### config.mk
export PLATFORM = asap7
export DESIGN_NAME = srl_fifo_ctrl
export DESIGN_NICKNAME = d
export VERILOG_FILES = /design/src/rtl/srl_fifo_ctrl.sv
export SDC_FILE = /design/constraint.sdc
export NUM_CORES = 1
export LEC_CHECK = 0
export ABC_AREA = 0
export BUFFER_PORTS_ARGS = -buffer_cell BUFx2_ASAP7_75t_R
export CORE_ASPECT_RATIO = 1.4
export CORE_UTILIZATION = 30
export CORNER = BC
export CTS_CLUSTER_SIZE = 24
export DETAILED_ROUTE_END_ITERATION = 12
export PLACE_DENSITY = 0.55
export RECOVER_POWER = 100
export SLEW_MARGIN = 10
export SYNTH_ARGS = -nofsm -noshare
export SYNTH_HDL_FRONTEND = slang
export SYNTH_SLANG_ARGS = --single-unit
### constraint.sdc
# times in ps, capacitances in fF
create_clock -name CLK -period 620 [get_ports CLK]
set_input_delay 186 -clock CLK [delete_from_list [all_inputs] [get_ports CLK]]
set_output_delay 186 -clock CLK [all_outputs]
set_load 2 [all_outputs]
### src/rtl/srl_fifo_ctrl.sv
// -----------------------------------------------------------------------------
// srl_fifo_ctrl
//
// 16-deep synchronous FIFO built on addressable shift-register storage.
// A push shifts every entry one slot deeper and loads the new word at tap 0.
// The oldest entry always sits at tap COUNT-1, so the read side is a mux
// indexed by the registered occupancy. The block owns all sequencing:
// shift enable, tap address, occupancy, and the valid/ready handshakes.
//
// Ports:
//   CLK          in   1      clock, rising edge
//   RST          in   1      asynchronous active-high reset
//   CLEAR        in   1      synchronous flush (beats push and pop)
//   S_DATA       in   WIDTH  write data
//   S_VALID      in   1      write request
//   S_READY      out  1      FIFO accepts a write this cycle (registered)
//   M_DATA       out  WIDTH  oldest entry, 0 when M_VALID=0
//   M_VALID      out  1      FIFO holds at least one entry (registered)
//   M_READY      in   1      consumer takes M_DATA this cycle
//   COUNT        out  5      occupancy 0..16 (registered)
//   ALMOST_FULL  out  1      COUNT >= AF_LEVEL (registered)
// -----------------------------------------------------------------------------
module srl_fifo_ctrl #(
  parameter int WIDTH    = 8,
  parameter int AF_LEVEL = 12
) (
  input  logic             CLK,
  input  logic             RST,
  input  logic             CLEAR,
  input  logic [WIDTH-1:0] S_DATA,
  input  logic             S_VALID,
  output logic             S_READY,
  output logic [WIDTH-1:0] M_DATA,
  output logic             M_VALID,
  input  logic             M_READY,
  output logic [4:0]       COUNT,
  output logic             ALMOST_FULL
);

  localparam int DEPTH = 16;

  typedef enum logic [1:0] {
    ST_EMPTY  = 2'd0,
    ST_ACTIVE = 2'd1,
    ST_FULL   = 2'd2
  } state_t;

  state_t           r_state;
  logic [4:0]       r_count;
  logic             r_s_ready;
  logic             r_m_valid;
  logic             r_af;
  logic [WIDTH-1:0] r_mem [DEPTH];

  logic             w_push;
  logic             w_pop;
  logic             w_shift;
  logic [4:0]       w_count_nxt;
  logic [4:0]       w_count_m1;
  logic [3:0]       w_tap;

  // Handshakes are qualified by the registered flags, so a write while
  // full or a read while empty simply never happens.
  assign w_push  = S_VALID & r_s_ready;
  assign w_pop   = r_m_valid & M_READY;
  // CLEAR wins: a push in the same cycle is dropped and nothing shifts.
  assign w_shift = w_push & ~CLEAR;

  // NOTE: every signal assigned in always_comb gets a default first, so a
  // missing branch can never infer a latch.
  always_comb begin
    w_count_nxt = r_count;
    if (CLEAR) begin
      w_count_nxt = 5'd0;
    end else begin
      unique case ({w_push, w_pop})
        2'b10:   w_count_nxt = r_count + 5'd1;
        2'b01:   w_count_nxt = r_count - 5'd1;
        default: w_count_nxt = r_count;
      endcase
    end
  end

  // Control FSM: all outputs are registered alongside the state.
  // NOTE: sequential state uses non-blocking assignments so every register
  // samples the pre-edge values, independent of statement order.
  always_ff @(posedge CLK or posedge RST) begin
    if (RST) begin
      r_state   <= ST_EMPTY;
      r_count   <= 5'd0;
      r_s_ready <= 1'b0;  // held low until the first edge after release
      r_m_valid <= 1'b0;
      r_af      <= 1'b0;
    end else begin
      r_count   <= w_count_nxt;
      r_af      <= (w_count_nxt >= 5'(AF_LEVEL));
      if (CLEAR) begin
        r_state   <= ST_EMPTY;
        r_s_ready <= 1'b1;
        r_m_valid <= 1'b0;
      end else begin
        unique case (r_state)
          ST_EMPTY: begin
            r_s_ready <= 1'b1;
            if (w_push) begin
              r_state   <= ST_ACTIVE;
              r_m_valid <= 1'b1;
            end
          end
          ST_ACTIVE: begin
            if (w_push && !w_pop && r_count == 5'd15) begin
              r_state   <= ST_FULL;
              r_s_ready <= 1'b0;
            end else if (w_pop && !w_push && r_count == 5'd1) begin
              r_state   <= ST_EMPTY;
              r_m_valid <= 1'b0;
            end
          end
          ST_FULL: begin
            // No write pass-through: S_READY stays low until a pop lands.
            if (w_pop) begin
              r_state   <= ST_ACTIVE;
              r_s_ready <= 1'b1;
            end
          end
          default: begin
            r_state   <= ST_EMPTY;
            r_count   <= 5'd0;
            r_s_ready <= 1'b1;
            r_m_valid <= 1'b0;
          end
        endcase
      end
    end
  end

  // NOTE: the shift storage has no reset; its contents are only ever
  // exposed through a tap below COUNT, which reset forces to zero.
  always_ff @(posedge CLK) begin
    if (w_shift) begin
      r_mem[0] <= S_DATA;
      for (int i = 1; i < DEPTH; i++) begin
        r_mem[i] <= r_mem[i-1];
      end
    end
  end

  // Oldest entry lives at COUNT-1. A simultaneous push and pop leaves the
  // tap unchanged while the shift brings the next-oldest entry under it.
  assign w_count_m1 = r_count - 5'd1;
  assign w_tap      = w_count_m1[3:0];

  assign M_DATA      = r_m_valid ? r_mem[w_tap] : '0;
  assign S_READY     = r_s_ready;
  assign M_VALID     = r_m_valid;
  assign COUNT       = r_count;
  assign ALMOST_FULL = r_af;

endmodule

==> qor.txt, run 1 <==
Startpoint Class = primary input
average routed wire per standard cell = 2.27 um
CTS tree = built
postcts setup bufs = 0
M4 routed WL = 108 um
post-place setup slack = 165 ps
Multi-input gate area = 47.3 um2
ranking of synthesized cells by area = DFFHQNx1, AOI21x1, AND2x2
Post-DP HPWL = 1.27 mm
LEAKAGE = 0.0639 uW
post-cts resize count = 0
1st-iter DRT viols = 169
Tmin final = 578 ps
Buf/Inv on CP = 3
RR Endpoint = r_mem[3][1]
max incr delay on CP = 214 ps
Hold Crit Endpoint = r_mem[15][7]
Initial Utilization = 30.5%
Clock Path Buffers = 2
maximum vdd drop = 2.27 mV
WP data required = 666 ps
DRC = 0
M3 Wirelength = 1.03 mm
Vias/cell = 6.87
switching power = 315 uW
setup TNS = 0 ps
Post-Synthesis Cells = 654
Int Pwr = 779 uW
WL final = 1.89 mm
Register Area = 41.1 um2
CP Class = primary input to flip-flop
worst skew pair latency = 63 ps
gr usage total = 6.23%
vias in the first global route = 5491
Final Slew Violations = 218
layout net count = 682
CTS H-Tree Depth = 4
Initial DRT Pass Iterations = 4
Max Freq = 1730 MHz
setup violators final = 0
Sink Count = 138
first-pass GRT wire length = 2.95 mm
io pins = 29
Critical Path Stages = 5
FILL cells = 1411
CTS clk-pin slew, worst paths = 11 ps
measured slew at the worst slew-check pin = 705 ps
crit path max fanout = 80
RR Startpoint = S_READY
M2 wire length = 708 um
largest net degree at the start of global routing = 137
Hold Path Origin = r_mem[15][7]
Avg Inst Size Synth = 0.142 um2
Yosys cell types = 29
status = complete, but fails checks
top-area cell type share of the netlist area = 40.3%
Yosys warning count = 1
combinational group share of total power = 21.8%
CP max-delay cell = OR3x1
ratio of cells with drive above 1 in the final layout = 38.6%
critical path launch point = S_VALID
failing checks = capacitance limit, slew limit
Reg2Reg Setup Slack = 136 ps
post-route clock skew = 3.61 ps
vias = 5731
Seq/Total Area, Yosys = 44.4%
Top Layer Used = M5
Sequential Power Share = 47.0%
row count = 76
core area = 304 um2
final global-route overflow total = 0
Worst Hold Depth = 1
Slew headroom = -120%
Power Dens Cells = 10800 nW/um2
die height = 22.8 um
PortBufs = 28
Period Utilization, post-route = 93.3%
commonest non-fill, non-tap cells in the layout = AND2x2, AOI21x1, DFFHQNx1
Fin. Hold Viols = 0
total inserted antenna cells = 0
Max Cap Viol = 2
cell taking the most area after synthesis = DFFHQNx1
ANT nets after route = 0
Sw Share = 28.8%
CP top delay family = simple AND/OR/NAND/NOR gates
worst path cell trace = BUFx2 > INVx1 > OR3x1 > BUFx6f > AOI21x1
Clock power frac = 31.2%
arrival time worst endpoint = 624 ps
RSZ-0062 raised after global routing = false
flops & latches, synth = 138
clock root cell = BUFx4
die span in x = 16.8 um
Synth Cell Area = 92.6 um2
most common cell after layout, fill and taps aside = AND2x2
min-delay worst type = flip-flop to flip-flop
worst r2r path cells = 3
RePlAce Congestion = 0.530
Final WS setup = 41.6 ps
die area = 384 um2
CTS buffer count = 17
element type at the critical path end = flip-flop
Layout area overhead = 9.61%
Post-CTS Hold Buffers = 0
## kinds of logic after synthesis
family | share of synthesized area [%]
AND/OR/NAND/NOR | 19.5
buffers and inverters | 4.44
AO/OA/AOI/OAI | 30.4
XOR/XNOR | 1.21
flip-flops | 44.4
other | 0.0473
## per-layer routing
metal | GRT usage, % | vias to the layer above
M1 | - | 2297
M2 | 12.9 | 3200
M3 | 13.5 | 200
M4 | 1.92 | 34
M5 | 1.87 | 0
M6 | 0 | 0
M7 | 0 | -
## flip-flops by register name (all words and copies together) (netlist names)
name and count:
COUNT 5, r_state 2, r_mem 128, ALMOST_FULL 1
M_VALID 1, S_READY 1
## Yosys cell counts
| cell | number |
|---|---|
| OR4x1 | 1 |
| INVx2 | 2 |
| AND3x1 | 12 |
| OA22x2 | 21 |
| AO22x1 | 11 |
| AO221x1 | 10 |
| OA211x2 | 12 |
| AOI21x1 | 128 |
| BUFx3 | 4 |
| NOR2x1 | 15 |
| AO21x1 | 46 |
| AOI211x1 | 1 |
| AND2x2 | 148 |
| OAI21x1 | 2 |
| BUFx6f | 1 |
| OR2x2 | 2 |
| AND5x1 | 2 |
| AO32x1 | 7 |
| AND4x1 | 1 |
| DFFASRHQNx1 | 10 |
| NAND2x1 | 5 |
| INVx1 | 10 |
| OR3x1 | 19 |
| TIEHIx1 | 1 |
| OA21x2 | 6 |
| XNOR2x2 | 7 |
| DFFHQNx1 | 128 |
| BUFx2 | 41 |
| INVx3 | 1 |
## worst max-delay path by stage
| stage | endpoint |
|---|---|
| after floorplan | M_DATA[7] |
| after global placement | M_DATA[4] |
| after detailed placement | M_DATA[0] |
| after CTS | M_DATA[0] |
| after global routing | r_mem[2][1] |
| final | r_mem[3][1] |
## metrics by stage
stage / hold slack [ps] / power [uW] / utilization (%) / cell area [um2] / cells
finish: 35.5 / 1090 / 33.4 / 101 / 834
global route: 36.7 / 1130 / 33.4 / 101 / 834
CTS: 35.7 / 1100 / 33.5 / 102 / 834
detailed placement: 35.4 / 761 / 31.8 / 96.6 / 802
global placement: 35.1 / 759 / 31.8 / 96.6 / 802
floorplan: 34.3 / 722 / - / 93.0 / 663
## power groups by stage
stage                     clock network [uW]  logic, uW  registers, uW
after floorplan                            0        213            509
after global placement                     0        235            525
after detailed placement                   0        236            525
after CTS                                346        237            515
after global routing                     357        249            520
final                                    342        238            514
## layout make-up
| cell class | instances | share of cell area [%] |
|---|---|---|
| multi-input combinational | 456 | 46.6 |
| sequential | 138 | 40.5 |
| clock buffer | 28 | 4.68 |
| tap | 152 | 4.37 |
| timing repair buffer | 33 | 2.46 |
| inverter | 13 | 0.589 |
| tie | 10 | 0.431 |
| clock inverter | 4 | 0.316 |
Power figures use the tool's default switching activity.
==> run 2, diff against run 1 <==
Clock period 620 ps to 690 ps, I/O delays scaled along.
==> run 2 against run 1 <==
  * The flow still finishes with violations (capacitance limit, slew limit)
  * Global-route usage about the same
  * Routed wire length increased by 0.32%
  * Combinational power decreased by 11%
  * Cell count decreased by 0.12%
  * Sequential cell count unchanged
  * Worst setup slack improved by 38 ps
  * Clock power increased by 2%
  * Sequential power decreased by 10%
  * Final area increased by 0.79%
  * Critical path depth increased by 2
  * Register-to-register slack improved by 140 ps
==> qor.txt, run 2 (synthesized netlist as in run 1, its figures left out) <==
min-delay worst type = flip-flop to flip-flop
Post-CTS Hold Buffers = 0 (unchanged)
largest net degree at the start of global routing = 72 (-47%)
CP max-delay cell = DFFASRHQNx1
Max Cap Viol = 1 (-1)
Sw Share = 28.4% (-0.37 points)
Final Slew Violations = 67 (-69%)
Post-DP HPWL = 1.29 mm (+1.1%)
RSZ-0062 raised after global routing = false
Placed Area = 96.5 um2 (about the same)
postcts setup bufs = 0 (unchanged)
last element of the critical path = M_DATA[0]
Layout area overhead = 10.5%
CTS buffer count = 17 (unchanged)
CP Class = flip-flop to output pin
Power Dens Cells = 10000 nW/um2 (-7.1%)
Critical Path Stages = 7 (+2)
max FFs per register = 128 (unchanged)
Buf/Inv on CP = 2 (-1)
measured slew at the worst slew-check pin = 374 ps (-332 ps)
Worst Hold Depth = 1 (unchanged)
setup violators final = 0 (unchanged)
worst skew pair latency = 63 ps (about the same)
worst r2r path cells = 5 (+2)
Slew headroom = -16.7% (+100 points)
Design Area, Final = 102 um2 (+0.79%)
commonest non-fill, non-tap cells in the layout = AND2x2, AOI21x1, DFFHQNx1
RR Startpoint = S_READY
RR Endpoint = r_mem[15][5]
die height = 22.8 um (unchanged)
most common cell after layout, fill and taps aside = AND2x2
Startpoint Class = flip-flop
Reg2Reg Setup Slack = 278 ps (+142 ps)
io pins = 29 (unchanged)
crit path max fanout = 24 (-70%)
Register Area = 41.1 um2 (unchanged)
Initial Utilization = 30.5% (unchanged)
combinational group share of total power = 20.7% (-1.1 points)
Vias/cell = 7.01 (+2.1%)
Multi-input gate area = 47.3 um2 (about the same)
arrival time worst endpoint = 404 ps (-220 ps)
worst path cell trace = INVx1 > NAND2x1 > OA22x2 > AND3x1 > OR3x1 > AOI21x1 > BUFx2
1st-iter DRT viols = 179 (+5.9%)
first-pass GRT wire length = 3.00 mm (+1.5%)
Clock Path Buffers = 2 (unchanged)
CTS tree = built
setup TNS = 0 ps (unchanged)
critical path launch point = COUNT[1]
row count = 76 (unchanged)
average routed wire per standard cell = 2.28 um (+0.44%)
Sink Count = 138 (unchanged)
CP top delay family = buffers and inverters
Fin. Hold Viols = 0 (unchanged)
Int Pwr = 733 uW (-5.9%)
post-cts resize count = 0 (unchanged)
RePlAce Congestion = 0.543 (+2.5%)
Tmin final = 611 ps
CTS clk-pin slew, worst paths = 12 ps (about the same)
element type at the critical path end = output pin
failing checks = capacitance limit, slew limit
Reg with most FFs = r_mem
gr usage total = 6.24% (about the same)
total chip power = 1020 uW (-6.3%)
Sequential Power Share = 45.1% (-1.9 points)
total inserted antenna cells = 0 (unchanged)
WL final = 1.90 mm (+0.32%)
core area = 304 um2 (unchanged)
vias = 5843 (+2.0%)
FILL cells = 1396 (-1.1%)
WP data required = 483 ps (-183 ps)
post-route clock skew = 4.70 ps (+1.08 ps)
DRC = 0 (unchanged)
switching power = 291 uW (-7.5%)
Period Utilization, post-route = 88.5%
Max Freq = 1640 MHz
layout net count = 681 (-0.15%)
die span in x = 16.8 um (unchanged)
clock root cell = BUFx4
vias in the first global route = 5702 (+3.8%)
CTS H-Tree Depth = 4 (unchanged)
final global-route overflow total = 0 (unchanged)
die area = 384 um2 (unchanged)
max incr delay on CP = 99 ps (-115 ps)
Clock power frac = 34.2% (+3.0 points)
PortBufs = 28 (unchanged)
LEAKAGE = 0.0650 uW (+1.7%)
Initial DRT Pass Iterations = 4 (unchanged)
ratio of cells with drive above 1 in the final layout = 38.5% (-0.090 points)
status = complete, but fails checks
maximum vdd drop = 2.41 mV (+6.2%)
ANT nets after route = 0 (unchanged)
[run 2: final cells by class]
cell class              instances  area share (%)
multi-input cells             456            46.3
flip-flops and latches        138            40.2
clock buffers                  26            5.20
well taps                     152            4.33
repair buffers                 32            2.42
inverters                      13           0.585
clock inverters                 6           0.528
tie cells                      10           0.428
[run 2: per-layer routing]
metal,wire [um],up-vias,track usage (%)
M1,-,2295,-
M2,731,3310,13.1
M3,1050,207,13.8
M4,81,31,1.45
M5,39,0,1.72
M6,0,0,0
M7,0,-,0
[run 2: how the worst min path moves through the flow]
| stage | from | to |
|---|---|---|
| 6_report | r_mem[15][7] | r_mem[15][7] |
| 4_1_cts | r_mem[15][7] | r_mem[15][7] |
| 5_1_grt | r_mem[15][3] | r_mem[15][3] |
| 2_1_floorplan | r_mem[15][0] | r_mem[15][0] |
| 3_5_place_dp | r_mem[15][7] | r_mem[15][7] |
| 3_3_place_gp | r_mem[15][3] | r_mem[15][3] |
[run 2: metrics by stage]
step / hold WS, ps / instances / utilization (%) / worst slack (ps)
after floorplan: 34.3 / 663 / - / 305
after global placement: 35.4 / 801 / 31.8 / 184
after detailed placement: 35.9 / 801 / 31.8 / 182
after CTS: 36.2 / 833 / 33.7 / 114
after global routing: 37.0 / 833 / 33.7 / 61.3
final: 35.8 / 833 / 33.7 / 79.1
[run 2: power groups by stage]
stage          Sequential (uW)  Combinational, uW  Clock (uW)
4_1_cts                    463                214         354
3_5_place_dp               473                213           0
3_3_place_gp               472                212           0
2_1_floorplan              457                192           0
6_report                   462                212         350
5_1_grt                    467                223         364
==> run 3, diff against run 2 <==
--- a/config.mk
+++ b/config.mk
@@ -11,5 +11,5 @@
 export CORE_UTILIZATION = 30
 export CORNER = BC
-export CTS_CLUSTER_SIZE = 24
+export CTS_CLUSTER_SIZE = 8
 export DETAILED_ROUTE_END_ITERATION = 12
 export PLACE_DENSITY = 0.55
==> constraint.sdc (replaced) <==
# times in ps, capacitances in fF
create_clock -name CLK -period 690 [get_ports CLK]
set_input_delay 34.5 -clock CLK [delete_from_list [all_inputs] [get_ports CLK]]
set_output_delay 34.5 -clock CLK [all_outputs]
set_load 2 [all_outputs]
==> run 3 against run 2 <==
  * The run still ends with capacitance limit, slew limit unresolved
  * Cell count up 2.4%
  * Clock skew rose by 0.083 ps
  * Total power is 2.2% lower
  * Final area grew 0.87%
  * Fmax increased by 23%
  * Clock-buffer cell count up 2
  * Critical path depth shrank 4
  * Largest cell class unchanged
  * Highest routed layer unchanged
==> qor.txt, run 3 (synthesized netlist as in run 1, its figures left out) <==
status = complete, but fails checks
failing checks = capacitance limit, slew limit
max incr delay on CP = 232 ps (+133 ps)
ratio of cells with drive above 1 in the final layout = 40.1% (+1.6 points)
maximum vdd drop = 2.19 mV (-8.9%)
min-delay worst type = primary input to flip-flop
worst skew pair latency = 63 ps (about the same)
RePlAce Congestion = 0.529 (-2.6%)
Vias/cell = 6.93 (-1.2%)
CTS buffer count = 17 (unchanged)
io pins = 29 (unchanged)
Layout area overhead = 11.4%
most common cell after layout, fill and taps aside = AND2x2
CTS clk-pin slew, worst paths = 12 ps (about the same)
Buf/Inv on CP = 1 (-1)
CP max-delay cell = OR3x1
Reg with most FFs = r_mem
CP top delay family = simple AND/OR/NAND/NOR gates
commonest non-fill, non-tap cells in the layout = AND2x2, AOI21x1, DFFHQNx1
cell count after placement = 800 (-0.12%)
die area = 384 um2 (unchanged)
Slew headroom = -107% (-90 points)
final global-route overflow total = 0 (unchanged)
vias = 5914 (+1.2%)
Period Utilization, post-route = 71.7% (-17 points)
M4 Resource Use GR = 1.42% (-0.031 points)
Fin. Hold Viols = 0 (unchanged)
total chip power = 1000 uW (-2.2%)
setup violators final = 0 (unchanged)
element type at the critical path end = flip-flop
max FFs per register = 128 (unchanged)
LEAKAGE = 0.0650 uW (about the same)
post-route clock skew = 4.78 ps (+0.0826 ps)
first-pass GRT wire length = 2.97 mm (-0.97%)
Power Dens Cells = 9710 nW/um2 (-3.1%)
Register Area = 41.1 um2 (unchanged)
Sink Count = 138 (unchanged)
GR Util M3 = 13.2% (-0.58 points)
Startpoint Class = flip-flop
CP Class = flip-flop to flip-flop
post-place setup slack = 326 ps (+144 ps)
layout net count = 702 (+3.1%)
measured slew at the worst slew-check pin = 662 ps (+289 ps)
CTS H-Tree Depth = 4 (unchanged)
Post-DP HPWL = 1.25 mm (-2.8%)
Final Slew Violations = 81 (+21%)
row count = 76 (unchanged)
Final WS setup = 195 ps (+116 ps)
Initial DRT Pass Iterations = 4 (unchanged)
Max Freq = 2020 MHz (+23%)
die span in x = 16.8 um (unchanged)
average routed wire per standard cell = 2.21 um (-3.3%)
Reg2Reg Setup Slack = 195 ps (-83 ps)
largest net degree at the start of global routing = 96 (+33%)
postcts setup bufs = 0 (unchanged)
Max Cap Viol = 1 (unchanged)
post-cts resize count = 0 (unchanged)
PortBufs = 28 (unchanged)
die height = 22.8 um (unchanged)
WL final = 1.88 mm (-0.95%)
WP data required = 738 ps (+255 ps)
clock root cell = BUFx4
DRC = 0 (unchanged)
worst path cell trace = OR3x1 > BUFx2 > AOI21x1
Post-CTS Hold Buffers = 20 (+20)
1st-iter DRT viols = 190 (+6.1%)
crit path max fanout = 80 (+230%)
gr usage total = 6.16% (-0.078 points)
Multi-input gate area = 47.3 um2 (about the same)
Clock Path Buffers = 2 (unchanged)
Tmin final = 495 ps (-116 ps)
ANT nets after route = 0 (unchanged)
hold_ws = 7.21 ps (-28.6 ps)
core area = 304 um2 (unchanged)
grt M2 use = 13.4% (+0.26 points)
setup TNS = 0 ps (unchanged)
Initial Utilization = 30.5% (unchanged)
arrival time worst endpoint = 543 ps (+139 ps)
Post-Layout Cell Count = 853 (+2.4%)
GRT busiest layer = M2
FILL cells = 1435 (+2.8%)
RSZ-0062 raised after global routing = false
total inserted antenna cells = 0 (unchanged)
CTS tree = built
vias in the first global route = 5750 (+0.84%)
run 3: final timing paths:
path	startpoint	cells after the start	endpoint
min in group asynchronous	RST	4	r_state[1]
max in group asynchronous	RST	4	COUNT[2]
max reg2reg	S_READY	3	r_mem[4][4]
min	S_DATA[3]	4	r_mem[0][3]
min reg2reg	r_mem[15][2]	1	r_mem[15][2]
max	S_READY	3	r_mem[4][4]
run 3: layout make-up:
cell class	count	area share (%)
clock buffer	28	4.99
inverter	13	0.580
sequential	138	39.9
multi-input combinational	456	45.9
tie	10	0.424
timing repair buffer	53	3.76
clock inverter	3	0.240
tap	152	4.30
run 3: power breakdown:
group | total, uW | switching [uW] | internal, uW
combinational | 214 | 97.3 | 117
sequential | 463 | 64.5 | 398
clock | 325 | 119 | 205
run 3: through the flow:
stage,instance area (um2),utilization (%)
after floorplan,93.0,-
after global placement,96.3,31.7
after detailed placement,96.3,31.7
after CTS,103,34.0
after global routing,103,34.0
final,103,34.0
run 3: tightest hold or removal path: stages:
cell and delay, ps:
BUFx2 10, BUFx2 12, BUFx2 12, AO21x1 14
run 3: routing by layer:
metal  vias up  wire length [um]  share of wire (%)
M7           -                 0                  0
M2        3346               746                 40
M4          34                85                4.5
M6           0                 0                  0
M1        2336                 -                  -
M5           0                39                2.1
M3         198              1010                 54
